[src/rtl/cache_controller_if.sv]
// Pipeline/cache/SRAM bundle for cache_controller.
// master: surrounding pipeline, cache and SRAM side; slave: the controller.
interface cache_controller_if;
  logic [31:0] address;
  logic [31:0] wdata;
  logic        mem_r_en;
  logic        mem_w_en;
  logic [31:0] rdata;
  logic        ready;
  logic [16:0] cache_address;
  logic [63:0] cache_write_data;
  logic        cache_read_en;
  logic        cache_write_en;
  logic        cache_invalidate;
  logic [31:0] cache_read_data;
  logic        cache_hit;
  logic [31:0] sram_address;
  logic [31:0] sram_wdata;
  logic        sram_r_en;
  logic        sram_w_en;
  logic [63:0] sram_rdata;
  logic        sram_ready;
  logic [15:0] hit_count;
  logic [15:0] miss_count;

  modport master (
    output address, wdata, mem_r_en, mem_w_en,
    output cache_read_data, cache_hit,
    output sram_rdata, sram_ready,
    input  rdata, ready,
    input  cache_address, cache_write_data,
    input  cache_read_en, cache_write_en, cache_invalidate,
    input  sram_address, sram_wdata, sram_r_en, sram_w_en,
    input  hit_count, miss_count
  );

  modport slave (
    input  address, wdata, mem_r_en, mem_w_en,
    input  cache_read_data, cache_hit,
    input  sram_rdata, sram_ready,
    output rdata, ready,
    output cache_address, cache_write_data,
    output cache_read_en, cache_write_en, cache_invalidate,
    output sram_address, sram_wdata, sram_r_en, sram_w_en,
    output hit_count, miss_count
  );
endinterface

[src/rtl/cache_controller.sv]
// Write-through, no-allocate cache controller with zero-wait read hits.
// Define CACHE_STATS_EN to build saturating hit/miss counters.
module cache_controller #(
  parameter logic [31:0] ADDR_OFFSET = 32'd1024
) (
  input logic         clk,
  input logic         rst,
  cache_controller_if.slave bus
);

  typedef enum logic [1:0] {
    IDLE       = 2'd0,
    READ_WAIT  = 2'd1,
    WRITE_WAIT = 2'd2
  } state_t;

  state_t      state;
  state_t      state_d;
  logic [31:0] addr_q;
  logic [31:0] wdata_q;
  logic        capture;
  logic        hit_evt;
  logic        miss_evt;
  logic [31:0] sel_addr;
  logic [31:0] off;
  logic        unused_off;

  assign sel_addr = (state == IDLE) ? bus.address : addr_q;
  assign off      = sel_addr - ADDR_OFFSET;
  assign unused_off = ^{off[31:19], off[1:0]};

  always_ff @(posedge clk or negedge rst) begin
    if (!rst) begin
      state   <= IDLE;
      addr_q  <= '0;
      wdata_q <= '0;
    end else begin
      state <= state_d;
      if (capture) begin
        addr_q  <= bus.address;
        wdata_q <= bus.wdata;
      end
    end
  end

  always_comb begin
    state_d              = state;
    capture              = 1'b0;
    hit_evt              = 1'b0;
    miss_evt             = 1'b0;
    bus.ready            = 1'b1;
    bus.rdata            = '0;
    bus.cache_address    = off[18:2];
    bus.cache_write_data = bus.sram_rdata;
    bus.cache_read_en    = 1'b0;
    bus.cache_write_en   = 1'b0;
    bus.cache_invalidate = 1'b0;
    bus.sram_address     = addr_q;
    bus.sram_wdata       = wdata_q;
    bus.sram_r_en        = 1'b0;
    bus.sram_w_en        = 1'b0;
    // Outputs are forced quiet while reset is held, whatever the inputs.
    if (rst) begin
      case (state)
        IDLE: begin
          bus.sram_address = bus.address;
          bus.sram_wdata   = bus.wdata;
          if (bus.mem_w_en) begin
            bus.cache_invalidate = 1'b1;
            bus.sram_w_en        = 1'b1;
            bus.ready            = 1'b0;
            capture              = 1'b1;
            state_d              = WRITE_WAIT;
          end else if (bus.mem_r_en) begin
            bus.cache_read_en = 1'b1;
            if (bus.cache_hit) begin
              bus.rdata = bus.cache_read_data;
              hit_evt   = 1'b1;
            end else begin
              bus.ready     = 1'b0;
              bus.sram_r_en = 1'b1;
              capture       = 1'b1;
              miss_evt      = 1'b1;
              state_d       = READ_WAIT;
            end
          end
        end
        READ_WAIT: begin
          bus.sram_r_en = 1'b1;
          bus.ready     = 1'b0;
          if (bus.sram_ready) begin
            bus.cache_write_en = 1'b1;
            bus.rdata = off[2] ? bus.sram_rdata[63:32]
                               : bus.sram_rdata[31:0];
            bus.ready = 1'b1;
            state_d   = IDLE;
          end
        end
        WRITE_WAIT: begin
          bus.sram_w_en = 1'b1;
          bus.ready     = 1'b0;
          if (bus.sram_ready) begin
            bus.ready = 1'b1;
            state_d   = IDLE;
          end
        end
        default: state_d = IDLE;
      endcase
    end
  end

`ifdef CACHE_STATS_EN
  logic [15:0] hits;
  logic [15:0] misses;

  always_ff @(posedge clk or negedge rst) begin
    if (!rst) begin
      hits   <= '0;
      misses <= '0;
    end else begin
      if (hit_evt && hits != 16'hFFFF)
        hits <= hits + 16'd1;
      if (miss_evt && misses != 16'hFFFF)
        misses <= misses + 16'd1;
    end
  end

  assign bus.hit_count  = hits;
  assign bus.miss_count = misses;
`else
  logic unused_evt;
  assign unused_evt     = hit_evt ^ miss_evt;
  assign bus.hit_count  = '0;
  assign bus.miss_count = '0;
`endif

endmodule

[src/flat_wrapper.sv]
// flat-port wrapper written by rule: the top's interface ports become plain ports
module cache_controller_flat 
#(
  parameter logic [31:0] ADDR_OFFSET = 32'd1024
)
  (clk, rst, bus_address, bus_wdata, bus_mem_r_en, bus_mem_w_en, bus_cache_read_data, bus_cache_hit, bus_sram_rdata, bus_sram_ready, bus_rdata, bus_ready, bus_cache_address, bus_cache_write_data, bus_cache_read_en, bus_cache_write_en, bus_cache_invalidate, bus_sram_address, bus_sram_wdata, bus_sram_r_en, bus_sram_w_en, bus_hit_count, bus_miss_count);
  cache_controller_if bus_i ();
  input logic clk;
  input logic rst;
  input wire logic [$bits(bus_i.address)-1:0] bus_address;
  input wire logic [$bits(bus_i.wdata)-1:0] bus_wdata;
  input wire logic [$bits(bus_i.mem_r_en)-1:0] bus_mem_r_en;
  input wire logic [$bits(bus_i.mem_w_en)-1:0] bus_mem_w_en;
  input wire logic [$bits(bus_i.cache_read_data)-1:0] bus_cache_read_data;
  input wire logic [$bits(bus_i.cache_hit)-1:0] bus_cache_hit;
  input wire logic [$bits(bus_i.sram_rdata)-1:0] bus_sram_rdata;
  input wire logic [$bits(bus_i.sram_ready)-1:0] bus_sram_ready;
  output wire logic [$bits(bus_i.rdata)-1:0] bus_rdata;
  output wire logic [$bits(bus_i.ready)-1:0] bus_ready;
  output wire logic [$bits(bus_i.cache_address)-1:0] bus_cache_address;
  output wire logic [$bits(bus_i.cache_write_data)-1:0] bus_cache_write_data;
  output wire logic [$bits(bus_i.cache_read_en)-1:0] bus_cache_read_en;
  output wire logic [$bits(bus_i.cache_write_en)-1:0] bus_cache_write_en;
  output wire logic [$bits(bus_i.cache_invalidate)-1:0] bus_cache_invalidate;
  output wire logic [$bits(bus_i.sram_address)-1:0] bus_sram_address;
  output wire logic [$bits(bus_i.sram_wdata)-1:0] bus_sram_wdata;
  output wire logic [$bits(bus_i.sram_r_en)-1:0] bus_sram_r_en;
  output wire logic [$bits(bus_i.sram_w_en)-1:0] bus_sram_w_en;
  output wire logic [$bits(bus_i.hit_count)-1:0] bus_hit_count;
  output wire logic [$bits(bus_i.miss_count)-1:0] bus_miss_count;
  assign bus_i.address = bus_address;
  assign bus_i.wdata = bus_wdata;
  assign bus_i.mem_r_en = bus_mem_r_en;
  assign bus_i.mem_w_en = bus_mem_w_en;
  assign bus_i.cache_read_data = bus_cache_read_data;
  assign bus_i.cache_hit = bus_cache_hit;
  assign bus_i.sram_rdata = bus_sram_rdata;
  assign bus_i.sram_ready = bus_sram_ready;
  assign bus_rdata = bus_i.rdata;
  assign bus_ready = bus_i.ready;
  assign bus_cache_address = bus_i.cache_address;
  assign bus_cache_write_data = bus_i.cache_write_data;
  assign bus_cache_read_en = bus_i.cache_read_en;
  assign bus_cache_write_en = bus_i.cache_write_en;
  assign bus_cache_invalidate = bus_i.cache_invalidate;
  assign bus_sram_address = bus_i.sram_address;
  assign bus_sram_wdata = bus_i.sram_wdata;
  assign bus_sram_r_en = bus_i.sram_r_en;
  assign bus_sram_w_en = bus_i.sram_w_en;
  assign bus_hit_count = bus_i.hit_count;
  assign bus_miss_count = bus_i.miss_count;
  cache_controller #(.ADDR_OFFSET(ADDR_OFFSET)) u_core (.clk(clk), .rst(rst), .bus(bus_i));
endmodule
[config.mk]
export PLATFORM = ihp-sg13g2
export DESIGN_NAME = cache_controller_flat
export DESIGN_NICKNAME = d
export VERILOG_FILES = /design/src/rtl/cache_controller_if.sv /design/src/rtl/cache_controller.sv /design/src/flat_wrapper.sv
export SDC_FILE = /design/constraint.sdc
export NUM_CORES = 1
export LEC_CHECK = 0
export ABC_AREA = 0
export BUFFER_PORTS_ARGS = -buffer_cell sg13g2_buf_2
export CAP_MARGIN = 20
export CELL_PAD_IN_SITES_DETAIL_PLACEMENT = 0
export CELL_PAD_IN_SITES_GLOBAL_PLACEMENT = 1
export CORE_UTILIZATION = 35
export DETAILED_ROUTE_END_ITERATION = 7
export PLACE_DENSITY = 0.94
export SLEW_MARGIN = 20
export SYNTH_ARGS = -nofsm -noshare
export SYNTH_HDL_FRONTEND = slang
export SYNTH_SLANG_ARGS = --single-unit
[constraint.sdc]
create_clock -name clk -period 2.5 [get_ports clk]
set_input_delay 0.5 -clock clk [delete_from_list [all_inputs] [get_ports clk]]
set_output_delay 0.5 -clock clk [all_outputs]
set_load 0.05 [all_outputs]
* Yosys cells after proc, flatten, opt, wreduce, memory -nomap -nowiden *
Index checks and enable logic that the tools add are counted.

word-level totals
  bits of input ports = 166
  word-level logic and storage cells = 53
  output and inout port bits = 215
  flip-flop bits (word level) = 66

operators by class
  $add $sub $neg = 1
  reductions and logical operators = 3
  equality and inequality tests = 5
  multiplexer cells = 41

operators by type and width
  operator                number
  $mux 32                 10
  $pmux 32 s2             1
  $mux 1                  22
  $sub 19x11->19 const B  1
  $mux 2                  4
  $ne 3x3->1 const B      2
  $pmux 1 s2              3
  $pmux 2 s2              1
  $reduce_and 4->1        1
  $eq 2x1->1 const B      1
  $eq 2x2->1 const B      1
  $logic_not 2->1         1
  $ne 2x1->1 const B      1
  $reduce_or 2->1         1

* Logic depth before layout (Yosys ltp) *
Gate-level depths: netlist (run 1).

  depth after elaboration = 7
  gate-level depth with buffers = 8
  depth with buffers taken out = 5

* Worst setup path before layout (run 1) *
No wires, ideal clock.

  kind = input -> output
  from = in bus_address[12]
  to = out bus_cache_address[16]
  buffers on the path = 1
  path slack = 0.410 ns
  cell stages on the path = 6
  required time = 2.000 ns
  data arrival time = 1.590 ns
  cell sequence = nor4_1 > a21oi_2 > or4_1 > buf_4 > o21ai_1 > nand4_1

on the way
  word-level cells in the longest chain between the ends = 2

ends and longest elaborated chain
  item                line                    text
  start: declaration  flat_wrapper.sv:10      input wire logic [$bits(bus_i.address)-1:0] bus_address;
  $mux 32             cache_controller.sv:28  assign sel_addr = (state == IDLE) ? bus.address : addr_q;
  $sub 19x11->19      cache_controller.sv:29  assign off = sel_addr - ADDR_OFFSET;
  end: declaration    flat_wrapper.sv:20      output wire logic [$bits(bus_i.cache_address)-1:0] bus_cache_address;

Every way passes these cells.

* Final worst setup path (run 1) *
  from = reg u_core.state[1]
  to = out bus_cache_address[16]

on the way
  word-level cells in the longest chain between the ends = 3

ends and longest elaborated chain
  item                      line                    text
  start: declaration        cache_controller.sv:17  state_t state;
  start signal: assignment  cache_controller.sv:38  state <= state_d;
  $logic_not 2->1           cache_controller.sv:28
  $mux 32                   cache_controller.sv:28
  $sub 19x11->19            cache_controller.sv:29

Every way passes these cells.

==> run_results.csv, run 1 <==
group,metric,value,unit
synthesis,yosysSeqAreaShare,36.7,%
clock_tree,clk_pin_slew,0.03,ns
floorplan,fp.dieH,194,um
sta,drv_fanout,1,
floorplan,start_util,35.9,%
global_route,grt_util_all_layers,8.69,%
sta,finalClockSkew,0.00611,ns
global_route,grt.metal4_usage,0,%
status,status,"finished, violations left",
power_and_ir_drop,internal_power,0.00475,W
synthesis,synth_cell_type_count,31,
sta,slew_viol_final,0,
synthesis,synth-seq-cells,66,
clock_tree,ctsHoldBuffers,0,
critical_path,cp.arrival,1.78,ns
route,dr.pass1.iters,4,
cells_and_area,n_antenna_cell,0,
global_route,gr-max-usage-layer,"Metal2",
global_route,grt_pass1_wl,36500,um
power_and_ir_drop,leakage,852,nW
power_and_ir_drop,power_density,627,mW/mm^2
sta,rsz0062_at_grt,"no",
synthesis,syn_inst,501,
critical_path,criticalPathCategory,"reg -> out",
placement,dp_hpwl,22800,um
sta,finalSetupTns,0,ns
placement,io_buffer_count,348,
power_and_ir_drop,p_comb_share,52.0,%
power_and_ir_drop,switchingPower,0.00303,W
synthesis,synth_area,0.00881,mm^2
route,drt_wl_total,26300,um
critical_path,cp_max_fo,7,
route,ant_nets,0,
synthesis,ys_warn_count,1,
floorplan,coreArea,0.0245,mm^2
floorplan,floorplan.rows,41,
placement,preCtsSetupSlack,0.429,ns
sta,worstMarginPinSlew,0.368,ns
power_and_ir_drop,p_sw_share,39.0,%
global_route,use_metal2,20.4,%
sta,setup_violations,0,
critical_path,cp-end-kind,"output pin",
route,via_per_inst,5.35,
clock_tree,clk_path_buf_depth,2,
route,remaining_drc_errors,0,
floorplan,nWellTaps,0,
cells_and_area,final_layout_size_suffix_gt1_share,45.8,%
sta,maxSlewHeadroom,85.3,%
power_and_ir_drop,irDropWorstVdd,7.48,mV
power_and_ir_drop,finalPower,0.00778,W
global_route,antenna_found_initial,0,
sta,period_share,91.1,%
synthesis,syn_area_per_cell,17.6,um^2
clock_tree,clk_latency,0.29,ns
sta,final_hold_viol_count,0,
route,drt_iter0_drc,128,
clock_tree,cts_tree,"done",
cells_and_area,area_growth,40.8,%
cells_and_area,layout.nets,996,
global_route,grt_pass1_vias,4883,
sta,finalCriticalPeriod,2.28,ns
clock_tree,cts_resized,0,
global_route,grt_max_degree,17,
placement,place_congestion,0.593,
global_route,grt.metal3_usage,14.9,%
floorplan,ios,381,
clock_tree,htree_levels,4,
power_and_ir_drop,pwr-share-seq,30.5,%
sta,max_freq,439,MHz
floorplan,die_x,194,um
run,cap_violations,0,
clock_tree,clock_sink_count,66,
sta,layout_setup_ws,0.221,ns
critical_path,required,2.00,ns
clock_tree,cts-root-buf,"buf_8",
status,violations,"max-fanout violations",
route,post_drt_wl_per_cell,31.2,um
route,via_count,4505,
critical_path,start_kind,"flop",
clock_tree,cts_buffers,17,
min_path,holdCritPathClass,"reg -> reg",
global_route,overflow,0,
floorplan,dieArea,0.0375,mm^2
clock_tree,cts_setup_buffers,0,
power_and_ir_drop,pwr-share-clk,17.4,%
-- power by group through the flow --
stage	clock network, W	registers, W	logic [W]
2_1_floorplan	0	0.00230	0.00317
3_3_place_gp	0	0.00239	0.00403
3_5_place_dp	0	0.00238	0.00407
4_1_cts	0.00138	0.00238	0.00407
5_1_grt	0.00143	0.00242	0.00425
6_report	0.00136	0.00238	0.00405
-- worst max-delay path: stages (launching register included) --
cell and delay [ns]:
dfrbpq_1 0.24, buf_2 0.16, or2_1 0.19, a21oi_2 0.17
or4_1 0.31, o21ai_1 0.12, nand4_1 0.13, buf_2 0.17
-- cells by family (layout without fill, tap and decap cells) --
family,count (synthesis),count (layout),share of synthesized area [%]
multiplexers,175,175,36.1
buffers and inverters,135,445,13.4
AND/OR/NAND/NOR,70,70,6.96
flip-flops,66,66,36.7
AO/OA/AOI/OAI,47,47,5.65
XOR/XNOR,7,7,1.15
other,1,32,0.0824
-- registers in the layout, indices dropped and copies added, names as in the netlist --
name and flops:
u_core.addr_q 32, u_core.state 2, u_core.wdata_q 32
-- placed cells by master, fill, tap and decap left out, drive strengths merged, types with 2 or more instances in the layout --
master,Yosys,final
a22oi,32,32
buf,132,428
dfrbpq,66,66
nor3,2,2
tielo,1,32
xor2,4,4
or4,3,3
xnor2,3,3
mux2,175,175
o21ai,7,7
and3,2,2
or2,2,2
nor2,43,43
nor4,6,6
a21oi,7,7
nand2,3,3
inv,3,17
and2,6,6
-- worst paths after layout --
kind | from | end | slack (ns) | depth (start not counted)
min in group asynchronous | rst | u_core.wdata_q[13]$_DFFE_PN0P_ | 0.45 | 1
max in group asynchronous | rst | u_core.addr_q[28]$_DFFE_PN0P_ | 1.12 | 5
max reg2reg | u_core.state[1]$_DFFE_PN0P_ | u_core.addr_q[23]$_DFFE_PN0P_ | 0.90 | 7
max | u_core.state[1]$_DFFE_PN0P_ | bus_cache_address[16] | 0.22 | 7
min reg2reg | u_core.wdata_q[30]$_DFFE_PN0P_ | u_core.wdata_q[30]$_DFFE_PN0P_ | 0.31 | 1
min | u_core.wdata_q[30]$_DFFE_PN0P_ | u_core.wdata_q[30]$_DFFE_PN0P_ | 0.31 | 1
-- per-stage QoR --
step	cells	hold slack [ns]	util (%)	cell area (um^2)
3_5_place_dp	811	0.309	47.2	11600
5_1_grt	842	0.326	50.5	12400
3_3_place_gp	811	0.308	47.2	11600
6_report	842	0.314	50.5	12400
2_1_floorplan	532	0.299	-	9040
4_1_cts	842	0.318	50.5	12400
-- layer usage --
| metal | routed length (um) | up-vias |
|---|---|---|
| Metal5 | 0 | - |
| Metal4 | 86 | 0 |
| Metal3 | 12700 | 31 |
| Metal2 | 13500 | 2106 |
| Metal1 | - | 2368 |
-- layout make-up --
| class | instances | area (um^2) |
|---|---|---|
| fill | 1416 | 12100 |
| clock buffer | 17 | 749 |
| clock inverter | 14 | 76.2 |
| timing repair buffer | 411 | 3710 |
| sequential | 66 | 3230 |
| inverter | 3 | 18.1 |
| multi-input combinational | 299 | 4390 |
| tie | 32 | 232 |
-- cells in the mapped netlist --
cell type  instances  area share [%]
nor3_1             1            0.10
inv_2              1           0.082
and3_1             2            0.29
a21o_1             1            0.14
mux2_1           174              36
xor2_1             4            0.66
nor2b_1            1            0.10
o21ai_1            7            0.72
nor2_1            41             3.4
mux2_2             1            0.23
a21oi_2            2            0.33
tielo              1           0.082
inv_1              2            0.12
xnor2_1            3            0.49
or4_1              3            0.49
nor3_2             1            0.19
buf_8              5             1.3
buf_2              4            0.41
a22oi_1           32             3.9
nand4_1            1            0.12
nand3_1            1            0.10
nor4_1             5            0.62
nand2_1            3            0.25
nor2_2             2            0.25
buf_1            107             8.8
a21oi_1            5            0.51
dfrbpq_1          66              37
and2_1             6            0.62
or2_1              2            0.21
buf_4             16             2.6
nor4_2             1            0.25
(Power assumes the default switching activity.)
==> run 2: changes to the inputs <==
Settings changed: CORE_UTILIZATION 35 to 33, PLACE_DENSITY 0.94 to 0.9.
Clock period 2.5 ns to 2.4 ns, I/O delays scaled along.
==> run 2 against run 1 <==
- the flow still finishes with violations (max-fanout violations)
- critical path depth unchanged
- routed wire length down 0.33%
- clock skew down 0.0014 ns
- critical endpoint is now bus_rdata[0]
- largest power group unchanged
==> run_results.csv, run 2 (synthesized netlist as in run 1, its figures left out) <==
group,metric,value,unit
status,status,"finished, violations left",
status,violations,"max-fanout violations",
critical_path,cp_max_fo,7,
floorplan,fp.dieH,198,um
sta,finalSetupTns,0,ns
critical_path,rr_endpoint,"u_core.addr_q[6]$_DFFE_PN0P_",
floorplan,start_util,34.1,%
floorplan,die_x,198,um
cells_and_area,layout.nets,994,
floorplan,nWellTaps,0,
route,dr.pass1.iters,4,
power_and_ir_drop,finalPower,0.00808,W
route,remaining_drc_errors,0,
sta,slew_viol_final,0,
sta,setup_violations,0,
floorplan,coreArea,0.0258,mm^2
route,via_count,4447,
critical_path,required,1.92,ns
clock_tree,clk_path_buf_depth,2,
clock_tree,htree_levels,4,
sta,drv_fanout,1,
placement,dp_hpwl,22500,um
critical_path,cp-end-kind,"output pin",
cells_and_area,final_util,48.0,%
route,via_per_inst,5.29,
min_path,holdCritPathClass,"reg -> reg",
sta,maxSlewHeadroom,81.1,%
clock_tree,clock_sink_count,66,
power_and_ir_drop,power_density,652,mW/mm^2
sta,finalClockSkew,0.00469,ns
cells_and_area,area_growth,40.6,%
critical_path,criticalPathCategory,"reg -> out",
sta,finalCriticalPeriod,2.24,ns
sta,period_share,93.1,%
sta,worstMarginPinSlew,0.474,ns
global_route,grt_max_degree,17,
run,cap_violations,0,
global_route,grt_util_all_layers,8.37,%
sta,final_hold_viol_count,0,
global_route,grt_pass1_vias,4872,
floorplan,floorplan.rows,42,
sta,fin_hold_ws,0.315,ns
critical_path,timing.rr.start,"u_core.state[1]$_DFFE_PN0P_",
power_and_ir_drop,leakage,930,nW
sta,rsz0062_at_grt,"no",
cells_and_area,most-common-layout-cells,"353 x buf_2, 174 x mux2_1, 66 x dfrbpq_1",
global_route,grt_pass1_wl,36800,um
global_route,antenna_found_initial,0,
clock_tree,cts_buffers,17,
clock_tree,clk_latency,0.29,ns
critical_path,cp.arrival,1.76,ns
clock_tree,ctsHoldBuffers,0,
placement,io_buffer_count,348,
route,drt_wl_total,26200,um
sta,max_freq,447,MHz
clock_tree,cts_tree,"done",
placement,place_congestion,0.606,
cells_and_area,n_antenna_cell,0,
cells_and_area,stdcell_count,840,
power_and_ir_drop,irDropWorstVdd,21.5,mV
route,post_drt_wl_per_cell,31.2,um
floorplan,dieArea,0.0394,mm^2
clock_tree,cts-root-buf,"buf_8",
cells_and_area,final_layout_size_suffix_gt1_share,45.8,%
critical_path,reg2reg_slack,0.86,ns
critical_path,r2r.worst_path.cells,6,
cells_and_area,reg_top3,"u_core.addr_q x32, u_core.wdata_q x32, u_core.state x2",
global_route,overflow,0,
route,drt_iter0_drc,217,
critical_path,cp-startpoint,"u_core.state[0]$_DFFE_PN0P_",
clock_tree,clk_pin_slew,0.03,ns
floorplan,ios,381,
placement,dp_cells,809,
critical_path,start_kind,"flop",
route,ant_nets,0,
cells_and_area,layout_commonest_cell,"buf_2",
critical_path,worstSetupEndpoint,"bus_rdata[0]",
cells_and_area,nFillCells,1543,
[run 2: changes by cell type in the layout (fill, tap and decap cells not counted), sizes merged]
cell / before / now
buf: 428 / 426
[run 2: cell type report]
type	instances	area, um^2	area share (%)
inverters	3	18.1	0.146
tie cells	32	232	1.87
clock inverters	14	76.2	0.615
repair buffers	409	3690	29.8
clock buffers	17	749	6.05
flip-flops and latches	66	3230	26.1
multi-input cells	299	4390	35.5
[run 2: repair_timing]
action | CTS | global route
resized for setup | 0 | 1
setup buffers | 0 | 0
setup endpoints to repair | 0 | 1
[run 2: stage by stage]
| stage | area [um^2] | setup WS, ns |
|---|---|---|
| 2_1_floorplan | 9040 | 0.350 |
| 3_3_place_gp | 11600 | 0.344 |
| 3_5_place_dp | 11600 | 0.287 |
| 4_1_cts | 12400 | 0.120 |
| 5_1_grt | 12400 | 0.0455 |
| 6_report | 12400 | 0.165 |
[run 2: worst min-delay path by stage]
stage / startpoint / end / cells past startpoint
after global routing: u_core.wdata_q[8]$_DFFE_PN0P_ / u_core.wdata_q[8]$_DFFE_PN0P_ / 1
after global placement: u_core.addr_q[28]$_DFFE_PN0P_ / u_core.addr_q[28]$_DFFE_PN0P_ / 1
after detailed placement: u_core.addr_q[28]$_DFFE_PN0P_ / u_core.addr_q[28]$_DFFE_PN0P_ / 1
after floorplan: u_core.wdata_q[14]$_DFFE_PN0P_ / u_core.wdata_q[14]$_DFFE_PN0P_ / 1
final: u_core.wdata_q[21]$_DFFE_PN0P_ / u_core.wdata_q[21]$_DFFE_PN0P_ / 1
after CTS: u_core.wdata_q[24]$_DFFE_PN0P_ / u_core.wdata_q[24]$_DFFE_PN0P_ / 1
[run 2: critical path, cell delays in order, from the launching register on]
cell	delay, ns
dfrbpq_1	0.22
nor2_2	0.18
mux2_1	0.31
buf_1	0.20
mux2_1	0.17
a22oi_1	0.06
nor2_1	0.13
buf_2	0.19
[run 2: where the power goes]
| part | internal (W) | switching [W] |
|---|---|---|
| sequential | 0.00224 | 0.000225 |
| clock | 0.00101 | 0.000408 |
| combinational | 0.00168 | 0.00251 |
| total | 0.00493 | 0.00315 |
[run 2: layer usage]
metal   routed length, um  vias up  track usage (%)
Metal1                  -     2357                -
Metal2              12700     2020             19.0
Metal3              13100       68             14.8
Metal4                394        2                0
Metal5                 12        -                0
==> run 3: changes to the inputs <==
Settings changed: BUFFER_PORTS_ARGS -buffer_cell sg13g2_buf_2 to not set, CORE_UTILIZATION 33 to 45, DONT_BUFFER_PORTS set to 1, PLACE_DENSITY 0.9 to 0.85.
==> run 3 against run 2 <==
- the run still ends with max-fanout violations unresolved
- critical path depth up 1
- sequential share of layout area up 5.3 points
- global-route usage up 1.3 points
- via count down 18%
- clock skew down 0.0024 ns
- worst setup slack better by 0.012 ns
- routed wire length down 13%
==> run_results.csv, run 3 (synthesized netlist as in run 1, its figures left out) <==
group,metric,value,unit
global_route,use_metal2,23.1,%
critical_path,start_kind,"flop",
clock_tree,clk_pin_slew,0.03,ns
cells_and_area,seq_area,0.00323,mm^2
critical_path,slowest_stage,"dfrbpq_1",
clock_tree,ctsHoldBuffers,0,
status,status,"finished, violations left",
sta,slew_viol_final,0,
critical_path,cp.arrival,1.74,ns
power_and_ir_drop,switchingPower,0.00305,W
status,violations,"max-fanout violations",
global_route,overflow,0,
floorplan,start_util,46.4,%
critical_path,crit_buf_inv,3,
floorplan,dieArea,0.0306,mm^2
floorplan,coreArea,0.0190,mm^2
cells_and_area,most-common-layout-cells,"174 x mux2_1, 66 x dfrbpq_1, 58 x buf_1",
global_route,grt_util_all_layers,9.68,%
cells_and_area,area_growth,17.0,%
sta,finalSetupTns,0,ns
sta,max_freq,450,MHz
critical_path,reg2reg_slack,0.90,ns
power_and_ir_drop,p_sw_share,37.7,%
sta,setup_violations,0,
sta,drv_fanout,1,
cells_and_area,layout.nets,709,
sta,final_hold_viol_count,0,
global_route,grt_max_degree,72,
critical_path,r2r.worst_path.cells,5,
route,drt_iter0_drc,221,
route,remaining_drc_errors,0,
global_route,grt_pass1_wl,32700,um
route,dr_wl_metal3,10700,um
sta,rsz0062_at_grt,"no",
critical_path,critical_path_depth,8,
route,wl_metal4,709,um
route,wl_metal2,11400,um
cells_and_area,multi_input_area,0.00439,mm^2
critical_path,crit_family,"buffers and inverters",
cells_and_area,n_antenna_cell,0,
floorplan,die_x,175,um
critical_path,cpPeakStageDelay,0.27,ns
placement,preCtsSetupSlack,0.302,ns
global_route,gr-max-usage-layer,"Metal2",
power_and_ir_drop,pwr-share-clk,17.7,%
route,via_count,3659,
clock_tree,clk_latency,0.29,ns
min_path,holdCritPathClass,"in -> async",
placement,io_buffer_count,0,
cells_and_area,reg_top3,"u_core.addr_q x32, u_core.wdata_q x32, u_core.state x2",
power_and_ir_drop,internal_power,0.00504,W
power_and_ir_drop,irDropWorstVdd,6.73,mV
power_and_ir_drop,power_density,784,mW/mm^2
placement,dp_cells,524,
sta,worstMarginPinSlew,0.500,ns
power_and_ir_drop,pwr-share-seq,30.6,%
global_route,grt.metal3_usage,15.8,%
floorplan,fp.dieH,175,um
floorplan,nWellTaps,0,
route,dr.pass1.iters,4,
critical_path,timing.rr.start,"u_core.state[0]$_DFFE_PN0P_",
cells_and_area,final_layout_size_suffix_gt1_share,16.4,%
critical_path,cp-end-kind,"output pin",
critical_path,criticalPathCategory,"reg -> out",
clock_tree,cts_tree,"done",
global_route,grt_pass1_vias,3836,
cells_and_area,stdcell_count,555,
route,post_drt_wl_per_cell,41.1,um
sta,finalClockSkew,0.00226,ns
clock_tree,clk_path_buf_depth,2,
route,ant_nets,0,
critical_path,required,1.92,ns
clock_tree,cts-root-buf,"buf_8",
floorplan,ios,381,
cells_and_area,nFillCells,986,
sta,maxSlewHeadroom,80.0,%
sta,layout_setup_ws,0.177,ns
clock_tree,htree_levels,4,
global_route,grt.metal4_usage,0.708,%
critical_path,cp_max_fo,8,
cells_and_area,layout_commonest_cell,"mux2_1",
critical_path,rr_endpoint,"u_core.wdata_q[24]$_DFFE_PN0P_",
route,drt_wl_total,22800,um
clock_tree,clock_sink_count,66,
power_and_ir_drop,p_comb_share,51.7,%
power_and_ir_drop,leakage,636,nW
run,cap_violations,0,
critical_path,crit_chain,"nor2_2 -> mux2_1 -> buf_2 -> buf_2 -> mux2_1 -> a22oi_1 -> nor2_1 -> buf_1",
placement,place_congestion,0.615,
floorplan,floorplan.rows,36,
sta,period_share,92.6,%
sta,fin_hold_ws,0.292,ns
sta,finalCriticalPeriod,2.22,ns
route,via_per_inst,6.59,
clock_tree,cts_buffers,17,
global_route,antenna_found_initial,0,
placement,dp_hpwl,19100,um
[run 3: what timing repair did]
item | in CTS | in global routing
setup endpoints to repair | 0 | 4
resized for setup | 0 | 1
setup buffers | 0 | 0
[run 3: metal layers]
| layer | part of all wire [%] | up-vias |
|---|---|---|
| Metal1 | - | 1785 |
| Metal4 | 3.1 | 0 |
| Metal5 | 0 | - |
| Metal3 | 47 | 105 |
| Metal2 | 50 | 1769 |
[run 3: power groups by stage]
| stage | sequential (W) | clock (W) | combinational [W] |
|---|---|---|---|
| after floorplan | 0.00239 | 0 | 0.00330 |
| after global placement | 0.00246 | 0 | 0.00414 |
| after detailed placement | 0.00247 | 0 | 0.00422 |
| after CTS | 0.00247 | 0.00145 | 0.00422 |
| after global routing | 0.00251 | 0.00149 | 0.00439 |
| final | 0.00247 | 0.00143 | 0.00418 |
[run 3: how the worst max path moves through the flow]
| stage | to | slack [ns] | start |
|---|---|---|---|
| floorplan | bus_cache_address[16] | 0.35 | bus_address[12] |
| global placement | bus_rdata[26] | 0.36 | bus_address[2] |
| detailed placement | bus_rdata[23] | 0.30 | bus_address[2] |
| CTS | bus_rdata[23] | 0.06 | u_core.state[1]$_DFFE_PN0P_ |
| global route | bus_rdata[26] | 0.02 | u_core.state[1]$_DFFE_PN0P_ |
| finish | bus_rdata[23] | 0.18 | u_core.state[1]$_DFFE_PN0P_ |
[run 3: layout make-up]
| cell class | count | area share [%] |
|---|---|---|
| clock inverters | 14 | 0.739 |
| multi-input cells | 299 | 42.6 |
| tie cells | 32 | 2.25 |
| flip-flops and latches | 66 | 31.3 |
| repair buffers | 124 | 15.7 |
| clock buffers | 17 | 7.26 |
| inverters | 3 | 0.176 |
[run 3: through the flow]
step	utilization (%)	total power [W]	instance area (um^2)
finish	54.3	0.00809	10300
CTS	54.3	0.00813	10300
detailed placement	49.9	0.00668	9490
floorplan	-	0.00569	9040
global route	54.3	0.00839	10300
global placement	49.9	0.00660	9490
[run 3: worst register-to-register path: stages (launching register included)]
cell      delay, ns
dfrbpq_1       0.24
buf_1          0.18
nor3_2         0.28
buf_2          0.22
buf_1          0.25
mux2_1         0.21
